===== src/rtl/cordic_pre_if.sv =====
// cordic_pre_if: sample/phase inputs and folded start-vector outputs of the CORDIC front end
interface cordic_pre_if #(
  parameter int DW = 20,
  parameter int AW = 20
);
  logic          pi_dv;
  logic          pi_phase_clr;
  logic [AW-1:0] pi_fcw;
  logic [DW-1:0] pi_x;
  logic [DW-1:0] pi_y;
  logic          po_dv;
  logic [AW+1:0] po_info;
  logic [DW-1:0] po_x;
  logic [DW-1:0] po_y;
  logic [AW-1:0] po_z;
  modport master (
    output pi_dv, pi_phase_clr, pi_fcw, pi_x, pi_y,
    input  po_dv, po_info, po_x, po_y, po_z
  );
  modport slave (
    input  pi_dv, pi_phase_clr, pi_fcw, pi_x, pi_y,
    output po_dv, po_info, po_x, po_y, po_z
  );
endinterface


===== src/rtl/cordic_pre.sv =====
// cordic_pre: 2-stage CORDIC front end folding an NCO phase or an (x,y) sample into quadrant 1.
// Defining CORDIC_PRE_DITHER_EN adds LFSR phase dither to the NCO path.
module cordic_pre #(
  parameter string CORDIC_MODE = "NCO",
  parameter int    DW          = 20,
  parameter int    AW          = 20
) (
  input logic        clk,
  input logic        rst_n,
  cordic_pre_if.slave io
);
  localparam bit            is_angle = (CORDIC_MODE == "ANGLE");
  localparam logic [DW-1:0] smin     = {1'b1, {(DW-1){1'b0}}};
  localparam logic [DW-1:0] smax     = ~smin;
  localparam logic [DW-1:0] unit     = {2'b01, {(DW-2){1'b0}}};
  localparam logic [AW-1:0] half     = {1'b1, {(AW-1){1'b0}}};
  logic [AW-1:0] acc, ph, ph_d;
  logic [DW-1:0] ax, ay;
  logic          s1_dv;
  logic [AW-1:0] s1_ph;
  logic [DW-1:0] s1_x, s1_y;
  logic [1:0]    s1_c;
  logic [1:0]    q, fc;
  logic [AW-1:0] fz;
  assign ph = io.pi_phase_clr ? '0 : acc;
`ifdef CORDIC_PRE_DITHER_EN
  logic [15:0] lfsr;
  always_ff @(posedge clk)
    if (!rst_n) lfsr <= 16'hACE1;
    else if (io.pi_dv) lfsr <= {lfsr[14:0], lfsr[15] ^ lfsr[13] ^ lfsr[12] ^ lfsr[10]};
  assign ph_d = ph + {{(AW-4){1'b0}}, lfsr[3:0]};
`else
  assign ph_d = ph;
`endif
  // magnitude saturates so the most negative input cannot wrap back to negative
  assign ax = io.pi_x[DW-1] ? ((io.pi_x == smin) ? smax : -io.pi_x) : io.pi_x;
  assign ay = io.pi_y[DW-1] ? ((io.pi_y == smin) ? smax : -io.pi_y) : io.pi_y;
  always_ff @(posedge clk) begin
    if (!rst_n) begin
      acc   <= '0;
      s1_dv <= 1'b0;
      s1_ph <= '0;
      s1_x  <= '0;
      s1_y  <= '0;
      s1_c  <= '0;
    end else begin
      s1_dv <= io.pi_dv;
      if (io.pi_dv) begin
        s1_ph <= is_angle ? '0 : ph_d;
        s1_x  <= ax;
        s1_y  <= ay;
        s1_c  <= {io.pi_x[DW-1], io.pi_y[DW-1]};
      end
      if (io.pi_dv) acc <= ph + io.pi_fcw;
      else if (io.pi_phase_clr) acc <= '0;
    end
  end
  // code bit1 negates x, bit0 negates y in the downstream post-correction
  assign q  = s1_ph[AW-1:AW-2];
  assign fc = {q[1] ^ q[0], q[1]};
  assign fz = (q == 2'b00) ? s1_ph :
              (q == 2'b01) ? half - s1_ph :
              (q == 2'b10) ? s1_ph - half : -s1_ph;
  always_ff @(posedge clk) begin
    if (!rst_n) begin
      io.po_dv   <= 1'b0;
      io.po_x    <= '0;
      io.po_y    <= '0;
      io.po_z    <= '0;
      io.po_info <= '0;
    end else begin
      io.po_dv <= s1_dv;
      if (s1_dv) begin
        io.po_x    <= is_angle ? s1_x >> 1 : unit;
        io.po_y    <= is_angle ? s1_y >> 1 : '0;
        io.po_z    <= is_angle ? '0 : fz;
        io.po_info <= is_angle ? {s1_c, {AW{1'b0}}} : {fc, s1_ph};
      end
    end
  end
endmodule


===== src/flat_wrapper.sv =====
// flat-port wrapper written by rule: the top's interface ports become plain ports
module cordic_pre_flat 
#(
  parameter string CORDIC_MODE = "   ",
  parameter int    DW          = 20,
  parameter int    AW          = 20
)
  (clk, rst_n, io_pi_dv, io_pi_phase_clr, io_pi_fcw, io_pi_x, io_pi_y, io_po_dv, io_po_info, io_po_x, io_po_y, io_po_z);
  cordic_pre_if #(.DW(DW), .AW(AW)) io_i ();
  input logic clk;
  input logic rst_n;
  input wire logic [$bits(io_i.pi_dv)-1:0] io_pi_dv;
  input wire logic [$bits(io_i.pi_phase_clr)-1:0] io_pi_phase_clr;
  input wire logic [$bits(io_i.pi_fcw)-1:0] io_pi_fcw;
  input wire logic [$bits(io_i.pi_x)-1:0] io_pi_x;
  input wire logic [$bits(io_i.pi_y)-1:0] io_pi_y;
  output wire logic [$bits(io_i.po_dv)-1:0] io_po_dv;
  output wire logic [$bits(io_i.po_info)-1:0] io_po_info;
  output wire logic [$bits(io_i.po_x)-1:0] io_po_x;
  output wire logic [$bits(io_i.po_y)-1:0] io_po_y;
  output wire logic [$bits(io_i.po_z)-1:0] io_po_z;
  assign io_i.pi_dv = io_pi_dv;
  assign io_i.pi_phase_clr = io_pi_phase_clr;
  assign io_i.pi_fcw = io_pi_fcw;
  assign io_i.pi_x = io_pi_x;
  assign io_i.pi_y = io_pi_y;
  assign io_po_dv = io_i.po_dv;
  assign io_po_info = io_i.po_info;
  assign io_po_x = io_i.po_x;
  assign io_po_y = io_i.po_y;
  assign io_po_z = io_i.po_z;
  cordic_pre #(.CORDIC_MODE(CORDIC_MODE), .DW(DW), .AW(AW)) u_core (.clk(clk), .rst_n(rst_n), .io(io_i));
endmodule

===== config.mk =====
export PLATFORM = asap7
export DESIGN_NAME = cordic_pre_flat
export DESIGN_NICKNAME = d
export VERILOG_FILES = /design/src/rtl/cordic_pre_if.sv /design/src/rtl/cordic_pre.sv /design/src/flat_wrapper.sv
export SDC_FILE = /design/constraint.sdc
export NUM_CORES = 1
export LEC_CHECK = 0
export BUFFER_PORTS_ARGS = -buffer_cell BUFx2_ASAP7_75t_R
export CAP_MARGIN = 20
export CORE_MARGIN = 1
export CORE_UTILIZATION = 43
export CORNER = TC
export CTS_BUF_LIST = BUFx4_ASAP7_75t_R BUFx8_ASAP7_75t_R
export DETAILED_ROUTE_END_ITERATION = 10
export HOLD_SLACK_MARGIN = 12.0
export PLACE_DENSITY = 0.72
export SLEW_MARGIN = 20
export SYNTH_ARGS = -nofsm -noshare
export SYNTH_HDL_FRONTEND = slang
export SYNTH_SLANG_ARGS = --single-unit

===== constraint.sdc =====
# times in ps, capacitances in fF
create_clock -name clk -period 700 [get_ports clk]
set_input_delay 175 -clock clk [delete_from_list [all_inputs] [get_ports clk]]
set_output_delay 175 -clock clk [all_outputs]
set_load 2 [all_outputs]

==> results of run 1 <==
==> critical path: stages <==
cell and delay (ps):
BUFx2 21, BUFx6f 48, INVx2 70, AO21x1 53
AOI21x1 33, AOI211x1 52, OA21x2 40, OR5x1 49
NAND2x1 13
==> flip-flops by register name, indices dropped and copies added (netlist names) <==
| name | count |
|---|---|
| u_core.io.po_z | 19 |
| u_core.io.po_info | 20 |
| u_core.io.po_dv | 1 |
| u_core.s1_ph | 20 |
| u_core.acc | 20 |
| u_core.io.po_x | 1 |
| u_core.s1_dv | 1 |
==> routing by layer <==
metal / vias up / global-route usage [%]
M2: 3511 / 18.4
M6: 0 / 0
M4: 67 / 2.63
M5: 0 / 1.86
M3: 308 / 12.9
M7: - / 0
M1: 2676 / -
==> final timing paths <==
path         depth (start not counted)  slack (ps)                  to          startpoint
max                                  9         181      u_core.acc[14]     io_pi_phase_clr
min                                  2          64  u_core.io.po_z[16]  u_core.io.po_z[16]
max reg2reg                         10         280      u_core.acc[14]       u_core.acc[1]
min reg2reg                          2          64  u_core.io.po_z[16]  u_core.io.po_z[16]
==> metrics by stage <==
stage / util, % / worst slack, ps
after floorplan: - / 49.3
after global placement: 44.5 / 112
after detailed placement: 44.5 / 112
after CTS: 45.2 / 187
after global routing: 45.4 / 168
final: 45.4 / 181
==> cell families (layout without fill, tap and decap cells) <==
kind of cell    count (synthesis)  count (layout)
compound gates                226             226
xor+xnor                       41              41
fa+ha+maj                       6               6
buf+inv                       200             189
flops                          82              82
other cells                     1              40
simple gates                  242             242
==> final cells by class <==
cell class	instances	area, um^2
repair buffers	72	5.57
tie cells	40	1.75
flip-flops and latches	82	23.9
inverters	101	4.43
multi-input cells	515	56.6
clock buffers	10	1.02
well taps	108	3.15
fillers	1166	116
clock inverters	6	0.510
==> placed cells by master (no fill, tap or decap), types with 26 or more instances in the layout <==
cell type	n
AND2x2	51
OA211x2	61
INVx1	100
AO21x1	49
NAND2x1	71
BUFx2	66
OR3x1	26
OA21x2	28
DFFHQNx1	81
TIELOx1	40
==> power by group through the flow <==
stage | clock [mW] | combinational (mW) | sequential, mW
6_report | 0.0817 | 0.0939 | 0.158
5_1_grt | 0.0875 | 0.0988 | 0.159
4_1_cts | 0.0832 | 0.0934 | 0.158
3_5_place_dp | 0 | 0.0932 | 0.164
3_3_place_gp | 0 | 0.0926 | 0.164
2_1_floorplan | 0 | 0.0902 | 0.160
==> run metrics, run 1 <==
outcome=finished clean; post-synth design cell area=92.5 um^2; Hold WC Path Type=reg -> reg; skew final=approximately 6.0 ps; antenna viol nets, final=0; Max Cap Viol=0; CP Class=in -> reg; CTS root buffer=BUFx4; Final setup viols=0; Total GRT Usage=under 10%; Nets=a little under 900; post-synthesis xor/xnor area fraction=between 7 and 8%; critical path arrival=573 ps; combinational family with the most area after synthesis=compound AO/OA/AOI/OAI gates; row count=between 50 and 60; clock group share of total power=24.4%; detailed placement HPWL=~1300 um; most common cell in the netlist=INVx1; minimum clock period=a little over 500 ps; Peak Freq=around 1.9 GHz; post-synthesis cell type count=approximately 40; #FFs+latches synth=82; drt pass-1 iters=4; Comb power frac=between 20 and 30%; gpl congestion=roughly 0.56; clk buf depth=2; Psw=0.111 mW; worst skew pair latency=67 ps; Least-Margin Pin Slew=around 200 ps; die area=about 280 um^2; Slew HR=roughly 36%; Final TNS setup=0 ps; Yosys warnings=1; vias=about 6600; DRC viols=0; post-route insts no fill=about 930; Top Layer Used=M5; Compound-Gate Fraction of Synth Area=between 20 and 30%; CTS Sinks=82; type of origin of the critical path=primary input; sw frac=roughly a third; leakage power total=between 80 and 90 nW; Design Power=0.334 mW; WL M4=approximately 150 um; Port Buffer Count=66; WHS=roughly 64 ps; Die Width=16.7 um; Reg clk slew, reported paths=27 ps; number of H-tree levels=3; Slew Viols, Final=0; DR WL M3=about 750 um; Resized Gates After CTS=0; setup repair bufs after CTS=0; Initial Util=between 40% and 50%; maximum number of pins on one net before global-route repair=67; Yosys top cell area share=around a quarter; worst-path fanout max=66; Post-Layout Inst Area=96.9 um^2; Core ar.=213 um^2; first-pass GRT wire length=2710 um; PwrDens=approximately 3400 nW/um^2; Top FF cell, synth=DFFHQNx1; Die Y=16.7 um; Req. time, crit path=around 750 ps; Adder-Cell Fraction of Synth Area=less than 1%; cell taking the most area after synthesis=DFFHQNx1; RSZ-0062 raised after global routing=false; ranking of synthesized cells by area=DFFHQNx1 26%, OA211x2 7.7%, BUFx2 7.4%; M2 WL=roughly 750 um; CTS buffer count=9; vias in the first global route=5784; simple-gate share of the synthesized area=approximately a quarter; drt via density=~7; placed insts=915; CTS tree=done; Ports=roughly 150; period utilisation layout=between 70% and 80%; Placement Cell Area=roughly 95 um^2; total global routing overflow=0; Hold-fix buffers, CTS=0; Hold Fails Final Rpt=0; drt total wl=approximately 1700 um; Post-synth top cells=100 x INVx1, 94 x BUFx2, 82 x DFFHQNx1, 71 x NAND2x1, 61 x OA211x2; synth-to-layout area growth=4.81%; Async SR Flop Fraction=0%; ant diodes=0; syn_area_per_cell=between 0.1 and 0.15 um^2; P_int=roughly 0.22 mW; gate count after technology mapping=about 800; peak supply drop=roughly 1.5 mV; sequential fraction of the synthesis area=between 20% and 30%; Initial DRC Count=roughly 230; Critical Path End Type=flip-flop; Seq pwr share=47.4%; Routed WL per cell=~1.8 um; share of post-route cells with drive strength above 1=a little under two fifths
Note: power is estimated with default switching activity, not from simulation.
==> run 2, diff against run 1 <==
--- a/config.mk
+++ b/config.mk
@@ -5,6 +5,7 @@
 export SDC_FILE = /design/constraint.sdc
 export NUM_CORES = 1
 export LEC_CHECK = 0
+export ABC_AREA = 1
 export BUFFER_PORTS_ARGS = -buffer_cell BUFx2_ASAP7_75t_R
 export CAP_MARGIN = 20
 export CORE_MARGIN = 1
@@ -13,7 +14,7 @@
 export CTS_BUF_LIST = BUFx4_ASAP7_75t_R BUFx8_ASAP7_75t_R
 export DETAILED_ROUTE_END_ITERATION = 10
 export HOLD_SLACK_MARGIN = 12.0
-export PLACE_DENSITY = 0.72
+export PLACE_DENSITY = 0.76
 export SLEW_MARGIN = 20
 export SYNTH_ARGS = -nofsm -noshare
 export SYNTH_HDL_FRONTEND = slang
==> constraint.sdc (replaced) <==
# times in ps, capacitances in fF
create_clock -name clk -period 440 [get_ports clk]
set_input_delay 110 -clock clk [delete_from_list [all_inputs] [get_ports clk]]
set_output_delay 110 -clock clk [all_outputs]
set_load 2 [all_outputs]
==> run metrics, run 2 <==
maximum number of pins on one net before global-route repair=43 (was 67); CTS tree=done (unchanged); synth-to-layout area growth=8.35% (was 4.81%); first-pass GRT wire length=2170 um (was 2710 um); worst skew pair latency=65 ps (was 67 ps); syn_area_per_cell=0.119 um^2 (was 0.116 um^2); peak supply drop=1.59 mV (was 1.47 mV); ant diodes=0 (unchanged); Initial Util=43.3% (about the same); drt pass-1 iters=4 (unchanged); Max Cap Viol=0 (unchanged); Initial DRC Count=121 (was 225); setup repair bufs after CTS=0 (unchanged); CTS root buffer=BUFx4 (unchanged); detailed placement HPWL=1070 um (was 1280 um); vias=5002 (was 6562); PwrDens=6090 nW/um^2 (was 3450 nW/um^2); period utilisation layout=roughly four fifths; number of H-tree levels=3 (unchanged); Die Width=15.3 um (was 16.7 um); largest registers=u_core.acc x20, u_core.io.po_info x20, u_core.s1_ph x20 (unchanged); Slew HR=40.4% (was 35.7%); worst-path fanout max=14 (was 66); cell taking the most area after synthesis=DFFHQNx1 (unchanged); Routed WL per cell=1.67 um (was 1.83 um); critical path arrival=413 ps (was 573 ps); total global routing overflow=0 (unchanged); Least-Margin Pin Slew=191 ps (was 206 ps); dpl ws=10.9 ps (was 112 ps); Yosys top cell area share=31.4% (was 25.9%); Final TNS setup=0 ps (unchanged); skew final=4.60 ps (was 5.99 ps); leakage power total=71.1 nW (was 82.3 nW); Reg clk slew, reported paths=25 ps (was 27 ps); gate count after technology mapping=638 (was 798); RSZ-0062 raised after global routing=false (unchanged); Post-synth top cells=105 x INVx1, 82 x DFFHQNx1, 73 x OA21x2, 66 x BUFx2, 50 x AOI21x1 (was 100 x INVx1, 94 x BUFx2, 82 x DFFHQNx1, 71 x NAND2x1, 61 x OA211x2); outcome=finished clean (unchanged); type of origin of the critical path=primary input (unchanged); vias in the first global route=4616 (was 5784); most common cell in the netlist=INVx1 (unchanged); Core ar.=176 um^2 (was 213 um^2); Ports=147 (unchanged); #FFs+latches synth=82 (unchanged); drt total wl=1330 um (was 1710 um); Design Power=0.503 mW (was 0.334 mW); Async SR Flop Fraction=0% (unchanged); Yosys warnings=1 (unchanged); drt via density=6.28 (was 7.03); CTS buffer count=9 (unchanged); Req. time, crit path=493 ps (was 754 ps); ranking of synthesized cells by area=DFFHQNx1 31%, OA21x2 9.8%, AOI21x1 7.7% (was DFFHQNx1 26%, OA211x2 7.7%, BUFx2 7.4%); most frequent cells in the layout=105 x INVx1, 82 x DFFHQNx1, 73 x OA21x2 (was 100 x INVx1, 81 x DFFHQNx1, 71 x NAND2x1); Top FF cell, synth=DFFHQNx1 (unchanged); Hold-fix buffers, CTS=0 (unchanged); Hold WC Path Type=reg -> reg (unchanged); antenna viol nets, final=0 (unchanged); CP Class=in -> reg (unchanged); final setup margin=80.2 ps (was 181 ps); post-synthesis cell type count=35 (was 41); Util after Layout=47.0% (was 45.4%); gpl congestion=0.536 (was 0.556); die area=234 um^2 (was 278 um^2); row count=49 (was 54); post-route insts no fill=797 (was 934); Final setup viols=0 (unchanged); share of post-route cells with drive strength above 1=36.3% (was 37.7%); Die Y=15.3 um (was 16.7 um); # fillers=954 (was 1166); Slew Viols, Final=0 (unchanged); DRC viols=0 (unchanged); Port Buffer Count=66 (unchanged); clk buf depth=2 (unchanged); Resized Gates After CTS=0 (unchanged); post-synth design cell area=76.2 um^2 (was 92.5 um^2); minimum clock period=roughly 360 ps; placed insts=782 (was 915); Total GRT Usage=7.21% (was 7.28%); sequential fraction of the synthesis area=31.4% (was 25.9%); commonest non-fill, non-tap cell in the layout=INVx1 (unchanged); Nets=760 (was 886); Peak Freq=between 2 and 3 GHz; Critical Path End Type=flip-flop (unchanged); CTS Sinks=82 (unchanged); Hold Fails Final Rpt=0 (unchanged)
## run 2: cell count changes after synthesis, sizes merged, moves of 18 or more
cell,change
OR3,-24
AND2,-23
AOI21,+34
XNOR2,-19
NOR2,+31
OA21,+45
BUF,-30
OA211,-57
OR2,-19
AND3,-18
NAND2,-42
## run 2: worst paths after layout
kind | start | endpoint | slack, ps | cells past startpoint
max | io_pi_phase_clr | u_core.acc[10] | 80 | 9
min | u_core.io.po_x[18] | u_core.io.po_x[18] | 65 | 2
max reg2reg | u_core.acc[1] | u_core.acc[18] | 145 | 11
min reg2reg | u_core.io.po_x[18] | u_core.io.po_x[18] | 65 | 2
## run 2: cell families (layout without fill, tap and decap cells)
kind of cell               Yosys count  after routing  synth area share [%]
AOI/OAI and AO/OA                  212            212                  30.0
buffers and inverters              178            200                  13.5
other                                1             40                0.0574
and+or+nand+nor                    125            125                  16.6
adders and majority gates            3              3                 0.612
xor gates and xnor gates            37             37                  7.83
DFF                                 82             82                  31.4
## run 2: critical path, stage by stage
cell     delay, ps
BUFx2           36
INVx1           59
AO21x1          46
NAND2x1         29
NOR2x1          25
AOI21x1         18
OAI21x1         22
XOR2x2          38
OA21x2          20
## run 2: per-stage QoR
| step | cell area (um^2) | hold slack, ps |
|---|---|---|
| 6_report | 82.5 | 65.4 |
| 5_1_grt | 82.5 | 67.6 |
| 4_1_cts | 82.5 | 65.8 |
| 3_5_place_dp | 81.0 | 65.4 |
| 3_3_place_gp | 81.0 | 65.4 |
| 2_1_floorplan | 77.9 | 64.4 |
## run 2: final cells by class
cell class	count	area, um^2	area share, %
well taps	98	2.86	3.46
repair buffers	76	5.74	6.96
multi-input cells	377	41.9	50.8
clock inverters	4	0.335	0.406
flip-flops and latches	82	23.9	29.0
inverters	109	4.83	5.85
clock buffers	11	1.20	1.45
tie cells	40	1.75	2.12
## run 2: metal layers
| metal | up-vias | global-route usage [%] | routed length [um] | share of wire (%) |
|---|---|---|---|---|
| M7 | - | 0 | 0 | 0 |
| M6 | 0 | 0 | 0 | 0 |
| M5 | 0 | 3.24 | 72 | 5.4 |
| M4 | 67 | 2.55 | 121 | 9.1 |
| M3 | 226 | 13.0 | 587 | 44 |
| M2 | 2632 | 16.8 | 553 | 41 |
| M1 | 2077 | - | - | - |
## run 2: power breakdown
| group | internal [mW] | total, mW | switching [mW] |
|---|---|---|---|
| Combinational | 0.0560 | 0.131 | 0.0751 |
| Clock | 0.0526 | 0.131 | 0.0779 |
| Sequential | 0.234 | 0.241 | 0.00692 |
